--- src/rtl/gray_ptr_rd_ctrl.sv ---
// Read-side pointer controller for the async FIFO: write-pointer synchronizer, read pointers, flags and level.
// Optional sticky underflow flag is enabled with `define GRAY_PTR_RD_UNDERFLOW_EN.
module gray_ptr_rd_ctrl #(
    parameter int ADDR_WIDTH  = 4,
    parameter int SYNC_STAGES = 2,
    parameter int AE_THRESH   = 1,
    localparam int P          = ADDR_WIDTH + 1
) (
    input  logic                  clk,
    input  logic                  rst_n,
    input  logic [P-1:0]          wr_ptr_gry,
    input  logic                  rd_en,
    output logic [ADDR_WIDTH-1:0] rd_addr,
    output logic                  rd_valid,
    output logic [P-1:0]          rd_ptr_gry,
    output logic                  empty,
    output logic                  almost_empty,
    output logic [P-1:0]          rd_level,
    output logic                  underflow
);

    logic [SYNC_STAGES-1:0][P-1:0] sync_q;
    logic [P-1:0] wsync_gry;
    logic [P-1:0] wsync_bin;
    logic [P-1:0] rd_ptr_bin;
    logic [P-1:0] rd_bin_next;
    logic [P-1:0] rd_gry_next;
    logic [P-1:0] level_next;
    logic         rd_acc;

    // Plain flop chain; stage 0 is the only one that sees the asynchronous input.
    always_ff @(posedge clk or negedge rst_n) begin
        if (!rst_n) sync_q <= '0;
        else        sync_q <= {sync_q[SYNC_STAGES-2:0], wr_ptr_gry};
    end

    assign wsync_gry = sync_q[SYNC_STAGES-1];

    // Each binary bit is the XOR of all Gray bits at or above it.
    always_comb begin
        wsync_bin = '0;
        for (int i = 0; i < P; i++) wsync_bin[i] = ^(wsync_gry >> i);
    end

    assign rd_acc      = rd_en & ~empty;
    assign rd_bin_next = rd_ptr_bin + {{(P-1){1'b0}}, rd_acc};
    assign rd_gry_next = (rd_bin_next >> 1) ^ rd_bin_next;
    assign level_next  = wsync_bin - rd_bin_next;
    assign rd_addr     = rd_ptr_bin[ADDR_WIDTH-1:0];

    always_ff @(posedge clk or negedge rst_n) begin
        if (!rst_n) begin
            rd_ptr_bin   <= '0;
            rd_ptr_gry   <= '0;
            rd_valid     <= 1'b0;
            rd_level     <= '0;
            empty        <= 1'b1;
            almost_empty <= 1'b1;
        end else begin
            rd_ptr_bin   <= rd_bin_next;
            rd_ptr_gry   <= rd_gry_next;
            rd_valid     <= rd_acc;
            rd_level     <= level_next;
            empty        <= (rd_gry_next == wsync_gry);
            almost_empty <= (level_next <= P'(AE_THRESH));
        end
    end

`ifdef GRAY_PTR_RD_UNDERFLOW_EN
    always_ff @(posedge clk or negedge rst_n) begin
        if (!rst_n)              underflow <= 1'b0;
        else if (rd_en && empty) underflow <= 1'b1;
    end
`else
    assign underflow = 1'b0;
`endif

endmodule

--- config.mk ---
export PLATFORM = ihp-sg13g2
export DESIGN_NAME = gray_ptr_rd_ctrl
export DESIGN_NICKNAME = d
export VERILOG_FILES = /design/src/rtl/gray_ptr_rd_ctrl.sv
export SDC_FILE = /design/constraint.sdc
export NUM_CORES = 1
export LEC_CHECK = 0
export BUFFER_PORTS_ARGS = -buffer_cell sg13g2_buf_2
export CAP_MARGIN = 25
export CORE_ASPECT_RATIO = 0.7
export CORE_MARGIN = 22
export CORE_UTILIZATION = 40
export DETAILED_ROUTE_END_ITERATION = 6
export PLACE_DENSITY = 0.71
export SLEW_MARGIN = 20
export SYNTH_ARGS = -nofsm -noshare
export SYNTH_HDL_FRONTEND = slang
export SYNTH_SLANG_ARGS = --single-unit
--- constraint.sdc ---
create_clock -name clk -period 4 [get_ports clk]
set_input_delay 0.6 -clock clk [delete_from_list [all_inputs] [get_ports clk]]
set_output_delay 0.6 -clock clk [all_outputs]
set_load 0.005 [all_outputs]
* After elaboration in Yosys (flattened, before gate mapping)
Cells that the tools add are included.
** Cells by class
- Add/subtract/negate cells :: 2
- $lt $le $gt $ge :: 1
- Equality and inequality tests :: 1
- Bitwise gates (word level) :: 3
- Reductions and logical operators :: 5
** Operators with widths (count)
- XOR reduction 5 bit :: 5
- adder 5 x 1 -> 5 bit :: 1
- equality test 5 bit :: 1
- less-or-equal comparator 5 x 1 -> 1 bit, second input constant :: 1
- subtractor 5 bit :: 1
- bitwise XOR 4 x 5 -> 5 bit :: 1
- AND 1 bit :: 1
- inverter 1 bit :: 1
** Storage, ports and cells
- Register bits after elaboration :: 28
- Bits of input ports :: 8
- Output and inout port bits :: 18
- Word-level logic and storage cells :: 20

* Longest topological paths before layout
Gate-level depths: netlist of run 1.
- Depth after elaboration :: 5
- Mapped depth :: 10
- Mapped depth without buffers :: 8

* Worst setup path after synthesis of run 1
No wires, ideal clock.
- Kind :: input -> register
- Start :: input rd_en
- End :: register almost_empty
- Library setup time :: 0.121 ns
- Data arrival time :: 1.847 ns
- Required time :: 3.879 ns
- Path slack :: 2.031 ns
- Cell stages on the path :: 9
- Buffers on the path :: 1
- Cell sequence :: and4_1 -> xnor2_1 -> inv_2 -> mux2_1 -> a221oi_1 -> buf_4 -> a21oi_2 -> or4_1 -> or3_1
** On the way
- Longest elaborated chain between the ends :: 4
** RTL lines
- start: declaration :: RTL line 12 : input logic rd_en,
- AND 1 bit :: RTL line 45 : assign rd_acc = rd_en & ~empty;
- adder 5 x 1 -> 5 bit :: RTL line 46 : assign rd_bin_next = rd_ptr_bin + {{(P-1){1'b0}}, rd_acc};
- via rd_bin_next[2] :: RTL line 26 : logic [P-1:0] rd_bin_next;
- subtractor 5 bit :: RTL line 48 : assign level_next = wsync_bin - rd_bin_next;
- less-or-equal comparator 5 x 1 -> 1 bit :: RTL line 65 : almost_empty <= (level_next <= P'(AE_THRESH));
- end signal: assignment :: RTL line 65
- end: declaration :: RTL line 17 : output logic almost_empty,
The timed path passes the listed nets, and every way through them passes these cells.

* Worst setup path after layout of run 1
Same ends and word-level chain as after synthesis.

==> flow_summary.json, run 1 <==
{
  "status": "finished, final reports clean",
  "ant_nets": 0,
  "crit_buf_inv": 3,
  "grt_pass1_vias": 1164,
  "yosysTopAreaCell": "dfrbpq_1",
  "path_class": "primary input to flop",
  "switching_power_w": 0.000336,
  "syn_avg_cell_area_um2": 18.0,
  "cellLeakagePower_nw": 220,
  "finalSetupTns_ps": 0,
  "max_stage_delay_ps": 280,
  "cts-root-buf": "buf_4",
  "fanout_violations": 0,
  "seq_power_share_pct": 48.7,
  "hold_class": "flop to flop",
  "drive_gt1_share_pct": 17.9,
  "crit_slowest_cell": "xnor2_1",
  "drc_errors": 0,
  "syn_area_um2": 2570,
  "setup_viol": 0,
  "powerDensity_nw_per_um2": 378,
  "irDropWorstVdd_v": 0.00281,
  "syn_nets": 151,
  "numCtsBuffers": 5,
  "row_count": 17,
  "start_kind": "primary input",
  "drt_pass1_iterations": 4,
  "grt_overflow": 0,
  "hold_viol": 0,
  "clock.fmax_mhz": 453,
  "synth_ff_type": "dfrbpq_1",
  "grt_usage_pct": 4.20,
  "critPathMostFrequentCell": "a221oi_1",
  "cts_setup_buffers": 0,
  "ioPinCount": 26,
  "synthTopCellsByArea": "dfrbpq_1 (51%), xnor2_1 (14%), a221oi_1 (4.5%)",
  "drt_wl_total_um": 4440,
  "tritoncts": "built",
  "comb_power_share_pct": 41.5,
  "dieArea_um2": 15500,
  "finalCriticalPeriod_ps": 2210,
  "vias": 1089,
  "cts_resized": 0,
  "grt_pass1_wl_um": 7300,
  "cp_max_fo": 8,
  "crit_required_ps": 4090,
  "gp_congestion": 0.526,
  "clock_power_share_pct": 9.8,
  "path_cells": "buf_2 > and4_1 > xnor2_1 > inv_2 > mux2_1 > a221oi_1 > buf_1 > xor2_1 > a221oi_1 > or3_1",
  "diodes": 0,
  "metal2_length_um": 2270,
  "skew_ps": 5.45,
  "cp.arrival_ps": 2290,
  "area_delta_synth_final_pct": 10.5,
  "whs_ps": 196,
  "hpwl_um": 3390,
  "holdBufCountCts": 0,
  "dr_wl_metal4_um": 99,
  "max_cap_violations": 0,
  "end_kind": "flop",
  "wl_per_cell_um": 25.7,
  "syn-instance-count": 143,
  "yosys_warnings": 1,
  "initial_core_util_pct": 41.9,
  "synthTopCellsByCount": "dfrbpq_1 (27), xnor2_1 (24), nor2_1 (12)",
  "ctsHtreeMaxLevel": 2,
  "slew_headroom_pct": 86.9,
  "portBuffers": 24,
  "core_um2": 6140,
  "die_y_um": 111,
  "fin_nets": 182,
  "clockBufferDepth": 2,
  "grt_max_degree": 9,
  "drv_slew": 0,
  "timing.final.crit_share_pct": 55.1,
  "ys_seq_area_share_pct": 51.4,
  "tightest_slew_ps": 329,
  "insertion_delay_ps": 200,
  "netlist.area_leader.share_pct": 51.4,
  "rsz0062_at_grt": "false",
  "wl_metal3_um": 2070,
  "synth_most_common_cell": "dfrbpq_1",
  "p_int_w": 0.000737,
  "ys_types": 28,
  "critPathTopFamily": "XOR/XNOR gates",
  "topRoutingLayerUsed": "Metal4",
  "clkTransAtPathRegs_ps": 50,
  "yosys_register_bits": 27,
  "via_per_inst": 6.29,
  "die_x_um": 140,
  "drt_iter0_drc": 74,
  "antenna_found_initial": 0,
  "clkSinkCount": 27,
  "swShare_pct": 31.3,
  "taps": 0
}
path summary, 6_finish.rpt:
path / start / to / slack, ps / depth (start not counted)
setup / recovery: rd_en / almost_empty / 1790 / 10
hold / removal: sync_q[1] / wsync_gry[1] / 200 / 0
setup reg to reg: empty / almost_empty / 2010 / 9
max in group asynchronous: rst_n / rd_ptr_bin[3] / 3060 / 2
hold reg to reg: sync_q[1] / wsync_gry[1] / 200 / 0
min in group asynchronous: rst_n / rd_level[3] / 620 / 1
flip-flops by register name, indices dropped and copies added (netlist names):
name          cells
wsync_gry         5
rd_ptr_bin        5
rd_ptr_gry        4
rd_level          5
empty             1
rd_valid          1
almost_empty      1
sync_q            5
cell usage in the layout (no fill, tap or decap), types with 7 or more instances in the layout:
| cell | count |
|---|---|
| xnor2_1 | 24 |
| o21ai_1 | 8 |
| buf_1 | 9 |
| dfrbpq_1 | 27 |
| inv_1 | 9 |
| buf_2 | 24 |
| nor2_1 | 12 |
| nor3_1 | 7 |
| nand2_1 | 7 |
| a221oi_1 | 8 |
final cells by class:
type                    instances  area (um2)
fillers                       366        3300
multi-input cells              97        1100
clock inverters                 1        5.44
repair buffers                 33         283
flip-flops and latches         27        1320
tie cells                       1        7.26
inverters                       9        50.8
clock buffers                   5        72.6
power by group through the flow:
stage | clock [W] | combinational, W | sequential [W]
floorplan | 0 | 0.000320 | 0.000524
global placement | 0 | 0.000426 | 0.000526
detailed placement | 0 | 0.000443 | 0.000528
CTS | 0.000108 | 0.000448 | 0.000524
global route | 0.000117 | 0.000494 | 0.000530
finish | 0.000105 | 0.000445 | 0.000522
through the flow:
step,power (W),cells,instance area [um2],setup slack (ps),utilization (%)
finish,0.00107,173,2840,1790,46.3
global placement,0.000952,167,2760,1780,45.0
CTS,0.00108,173,2840,1830,46.3
floorplan,0.000845,143,2570,2030,-
global route,0.00114,173,2840,1690,46.3
detailed placement,0.000971,167,2760,1610,45.0
cell families after synthesis:
logic type             count (synthesis)  share of synthesized area (%)
other                                  1                          0.282
flip-flops                            27                           51.4
AO/OA/AOI/OAI                         20                           9.03
buffers and inverters                 18                           5.50
XOR/XNOR                              28                           15.8
AND/OR/NAND/NOR                       47                           16.5
multiplexers                           2                           1.41
per-layer routing:
metal,vias up,track usage [%]
Metal5,-,0
Metal4,0,0
Metal3,23,6.75
Metal2,505,10.5
Metal1,561,-
Power figures use the tool's default switching activity.
==> run 2: changes to the inputs <==
Settings changed: ABC_AREA from default to 1, CORE_ASPECT_RATIO 0.7 to default, PLACE_DENSITY 0.71 to 0.75.
Clock period 4 ns to 2 ns, I/O delays scaled along.
==> run 2 against run 1 <==
  * Combinational power is 44% higher
  * Worst setup slack worse by 1100 ps
  * Non-clock buffer count fell by 6
==> flow_summary.json, run 2 <==
{
  "status": "finished, final reports clean",
  "gr-usage-metal3_pct": 5.29,
  "final_cell_mix": "dfrbpq_1 (27), buf_2 (25), nand2_2 (17)",
  "grt_pass1_wl_um": 4600,
  "ioPinCount": 26,
  "tritoncts": "built",
  "timing.final.crit_share_pct": 66.3,
  "setup_viol": 0,
  "vias": 675,
  "syn_avg_cell_area_um2": 20.1,
  "power_w": 0.00185,
  "drc_errors": 0,
  "drt_wl_total_um": 3030,
  "cellLeakagePower_nw": 187,
  "busiest_layer": "Metal2",
  "wl_metal3_um": 1350,
  "row_count": 19,
  "drive_gt1_share_pct": 38.0,
  "metal2_length_um": 1670,
  "ys_seq_area_share_pct": 62.7,
  "grt.metal4_usage_pct": 0,
  "syn_nets": 113,
  "finalSetupTns_ps": 0,
  "wl_per_cell_um": 22.1,
  "rsz0062_at_grt": "false",
  "syn-instance-count": 105,
  "dr_wl_metal4_um": 17,
  "grt_overflow": 0,
  "grt_max_degree": 9,
  "fanout_violations": 0,
  "drt_pass1_iterations": 4,
  "die_x_um": 117,
  "utilization_pct": 46.5,
  "synth_ff_type": "dfrbpq_1",
  "netlist.area_leader.share_pct": 62.7,
  "initial_core_util_pct": 40.5,
  "synthTopCellsByCount": "dfrbpq_1 (27), nand2_2 (17), inv_1 (14)",
  "stdcell_area_um2": 2420,
  "synth-xor-area-share_pct": 13.1,
  "path_class": "flop to flop",
  "cp_max_fo": 3,
  "max_cap_violations": 0,
  "fin_cells": 137,
  "clockBufferDepth": 2,
  "placed_area_um2": 2340,
  "yosys_register_bits": 27,
  "antenna_found_initial": 0,
  "ys_types": 18,
  "hold_viol": 0,
  "insertion_delay_ps": 200,
  "yosysTopAreaCell": "dfrbpq_1",
  "layout_commonest_cell": "dfrbpq_1",
  "synth_compound_area_share_pct": 1.46,
  "tightest_slew_ps": 219,
  "synth_comb_area_leader": "simple AND/OR/NAND/NOR gates",
  "die_y_um": 117,
  "cts_setup_buffers": 0,
  "gp_congestion": 0.515,
  "cp.arrival_ps": 1410,
  "hpwl_um": 2510,
  "synth_most_common_cell": "dfrbpq_1",
  "fin_nets": 146,
  "diodes": 0,
  "ant_nets": 0,
  "drt_iter0_drc": 63,
  "via_per_inst": 4.93,
  "taps": 0,
  "cts-root-buf": "buf_4",
  "clkSinkCount": 27,
  "numCtsBuffers": 5,
  "clock.fmax_mhz": 755,
  "clkTransAtPathRegs_ps": 50,
  "cts_resized": 0,
  "end_kind": "flop",
  "synth.mux.area_fraction_pct": 0,
  "area_delta_synth_final_pct": 14.8,
  "use_metal2_pct": 8.43,
  "start_kind": "flop",
  "irDropWorstVdd_v": 0.00587,
  "synthTopCellsByArea": "dfrbpq_1 (63%), xnor2_1 (8.9%), nand2_2 (8.8%)",
  "portBuffers": 24,
  "dp.cells": 131,
  "grt_pass1_vias": 725,
  "synth-simple-area-share_pct": 17.5,
  "drv_slew": 0,
  "skew_ps": 4.05,
  "dieArea_um2": 13600,
  "core_um2": 5210,
  "holdBufCountCts": 0,
  "grt_usage_pct": 3.33,
  "crit_required_ps": 2080,
  "ctsHtreeMaxLevel": 2,
  "hold_class": "primary input to flop",
  "powerDensity_nw_per_um2": 763,
  "yosys_warnings": 1,
  "slew_headroom_pct": 91.3,
  "syn_area_um2": 2110,
  "finalCriticalPeriod_ps": 1330
}
-- run 2: changes by cell type after synthesis, moves of 4 or more --
cell | previous run | this run
nand2_1 | 7 | 3
buf_1 | 6 | 1
nand2b_1 | 0 | 5
nor3_1 | 7 | 1
nand2_2 | 0 | 17
inv_1 | 8 | 14
a221oi_1 | 8 | 0
o21ai_1 | 8 | 1
xnor2_1 | 24 | 13
nor2_1 | 12 | 2
-- run 2: critical path, stage by stage (launching register included) --
cell      delay, ps
dfrbpq_1        200
nand2_2          80
inv_2            40
nand3_1         120
nand2b_2        170
nand2b_2        140
xnor2_1         120
xnor2_1         140
nand3_1         120
nand2_2          60
nand2_2          40
-- run 2: cells by family (layout without fill, tap and decap cells) --
kind of cell,Yosys count,in the layout
simple gates,37,37
flops,27,27
compound gates,3,3
buf+inv,18,50
xor+xnor,19,19
other cells,1,1
-- run 2: routing by layer --
metal   vias up  share of wire, %
Metal2      271                55
Metal3        4                44
Metal1      400                 -
Metal5        -                 0
Metal4        0              0.56
-- run 2: metrics by stage --
stage	hold slack, ps	setup WS (ps)
floorplan	184	709
global route	167	542
global placement	184	569
CTS	177	661
finish	185	675
detailed placement	184	491
-- run 2: cell type report --
| class | count | area (um2) |
|---|---|---|
| Fill cell | 309 | 2780 |
| Sequential cell | 27 | 1320 |
| Multi-Input combinational cell | 59 | 675 |
| Timing Repair Buffer | 27 | 241 |
| Inverter | 17 | 98.0 |
| Clock buffer | 5 | 72.6 |
| Tie cell | 1 | 7.26 |
| Clock inverter | 1 | 5.44 |
-- run 2: path summary, 6_finish.rpt --
kind / end / depth (start not counted) / slack (ps) / startpoint
max: almost_empty / 10 / 670 / empty
min: sync_q[4] / 1 / 180 / wr_ptr_gry[4]
max reg2reg: almost_empty / 10 / 670 / empty
min reg2reg: wsync_gry[1] / 0 / 200 / sync_q[1]
max in group asynchronous: rd_level[2] / 3 / 1210 / rst_n
min in group asynchronous: sync_q[4] / 1 / 330 / rst_n
-- run 2: power breakdown --
part | internal (W) | total [W] | switching, W
Clock | 0.0000938 | 0.000199 | 0.000105
Combinational | 0.000304 | 0.000640 | 0.000336
Sequential | 0.000961 | 0.00101 | 0.0000474
Total | 0.00136 | 0.00185 | 0.000488
==> run 3: changes to the inputs <==
Settings changed: PLACE_DENSITY 0.75 to 0.73.
Clock period 2 ns to 1.3 ns, I/O delays scaled along.
==> run 3 against run 2 <==
  * Via count grew 9.9%
  * Power is 59% higher
  * First-iteration DRC count down 17%
  * Die area is the same
  * Worst setup slack lost 650 ps
  * Final area up 4.0%
  * Sequential share of layout area decreased by 2.1 points
  * Non-clock buffer count increased by 12
  * Clock skew increased by 1.2 ps
  * Wire length increased by 3.8%
  * Largest cell class unchanged
  * Largest power group unchanged
  * Highest routed layer unchanged
==> flow_summary.json, run 3 (synthesis gave the netlist of run 2 again) <==
{
  "drv_slew": 0,
  "utilization_pct": 48.4,
  "topRoutingLayerUsed": "Metal4",
  "seq_power_share_pct": 52.8,
  "worstHoldPathCells": 1,
  "clock_power_share_pct": 10.5,
  "timing.final.crit_share_pct": 98.1,
  "end_kind": "flop",
  "grt_max_degree": 9,
  "cp-startpoint": "empty",
  "initial_core_util_pct": 40.5,
  "final_cell_mix": "dfrbpq_1 (26), buf_2 (24), nand2_2 (18)",
  "ioPinCount": 26,
  "ctsHtreeMaxLevel": 2,
  "fin_nets": 158,
  "drt_wl_total_um": 3140,
  "wl_metal3_um": 1460,
  "setup_viol": 0,
  "vias": 742,
  "nFillCells": 310,
  "core_um2": 5210,
  "swShare_pct": 26.8,
  "grt_overflow": 0,
  "fin_ws_ps": 24.9,
  "worstHoldStart": "wr_ptr_gry[3]",
  "crit_required_ps": 1380,
  "placed_area_um2": 2400,
  "row_count": 19,
  "rsz0062_at_grt": "true",
  "max_cap_violations": 0,
  "fanout_violations": 0,
  "finalCriticalPeriod_ps": 1280,
  "hpwl_um": 2520,
  "power_w": 0.00295,
  "tightest_slew_ps": 238,
  "grt_usage_pct": 3.40,
  "path_class": "flop to flop",
  "r2r_end": "almost_empty",
  "ant_nets": 0,
  "insertion_delay_ps": 200,
  "switching_power_w": 0.000791,
  "p_int_w": 0.00216,
  "clkTransAtPathRegs_ps": 50,
  "tritoncts": "built",
  "portBuffers": 24,
  "whs_ps": 78.7,
  "comb_power_share_pct": 36.7,
  "cp_max_fo": 3,
  "cts-root-buf": "buf_4",
  "cp.arrival_ps": 1360,
  "hold_viol": 0,
  "area_delta_synth_final_pct": 19.4,
  "stdcell_area_um2": 2520,
  "die_y_um": 117,
  "gp_congestion": 0.513,
  "dpl_worst_slack_ps": -41.6,
  "wl_per_cell_um": 21.1,
  "antenna_found_initial": 0,
  "taps": 0,
  "drt_pass1_iterations": 4,
  "drt_iter0_drc": 52,
  "metal2_length_um": 1620,
  "reg2regPathDepth": 10,
  "drive_gt1_share_pct": 36.2,
  "irDropWorstVdd_v": 0.00653,
  "clock.fmax_mhz": 784,
  "holdBufCountCts": 0,
  "dieArea_um2": 13600,
  "hold_class": "primary input to flop",
  "grt_pass1_vias": 741,
  "diodes": 0,
  "reg2reg_slack_ps": 20,
  "status": "finished, final reports clean",
  "slew_headroom_pct": 90.5,
  "grt_pass1_wl_um": 4840,
  "die_x_um": 117,
  "reg2reg_from": "empty",
  "powerDensity_nw_per_um2": 1170,
  "via_per_inst": 4.98,
  "numCtsBuffers": 5,
  "clkSinkCount": 27,
  "cellLeakagePower_nw": 180,
  "layout_commonest_cell": "dfrbpq_1",
  "start_kind": "flop",
  "clockBufferDepth": 2,
  "skew_ps": 5.25,
  "drc_errors": 0,
  "dr_wl_metal4_um": 65,
  "min_to": "sync_q[3]"
}
## run 3: changes by cell type in the layout (fill, tap and decap cells not counted), sizes merged
cell	change
buf	+12
## run 3: final cells by class
| type | count | area [um2] | area share, % |
|---|---|---|---|
| Clock buffer | 5 | 72.6 | 2.88 |
| Clock inverter | 1 | 5.44 | 0.216 |
| Inverter | 17 | 98.0 | 3.89 |
| Multi-Input combinational cell | 59 | 686 | 27.2 |
| Sequential cell | 27 | 1320 | 52.6 |
| Tie cell | 1 | 7.26 | 0.288 |
| Timing Repair Buffer | 39 | 327 | 13.0 |
## run 3: critical path, cell delays in order (launching register included)
cell and delay, ps:
dfrbpq_2 190, nand2_2 50, inv_2 30, nand3_1 120
nand2b_2 170, nand2b_2 140, xnor2_1 120, xnor2_1 140
nand3_1 110, nand2_2 50, nand2_2 40
## run 3: routing by layer
metal / track usage, % / vias to the layer above
Metal5: 0 / -
Metal4: 0 / 0
Metal3: 5.76 / 11
Metal2: 8.15 / 309
Metal1: - / 422
## run 3: worst max path at each step
| stage | end | slack, ps |
|---|---|---|
| floorplan | almost_empty | 110 |
| global placement | almost_empty | -9 |
| detailed placement | almost_empty | -40 |
| CTS | almost_empty | 10 |
| global route | almost_empty | -90 |
| finish | almost_empty | 20 |
## run 3: timing repair
action,CTS,global route
endpoints found under the hold margin,0,0
setup buffers,0,4
endpoints found under the setup margin,0,3
gates resized for setup,0,3
## run 3: power groups by stage
stage	logic [W]	clock network, W	registers [W]
finish	0.00108	0.000311	0.00155
global route	0.00121	0.000354	0.00157
CTS	0.00105	0.000326	0.00156
detailed placement	0.00104	0	0.00157
global placement	0.00102	0	0.00156
floorplan	0.000677	0	0.00156
## run 3: through the flow
stage,cells,setup TNS (ps)
after floorplan,105,0
after global placement,139,-8.93
after detailed placement,139,-82.7
after CTS,145,0
after global routing,149,-232
final,149,0
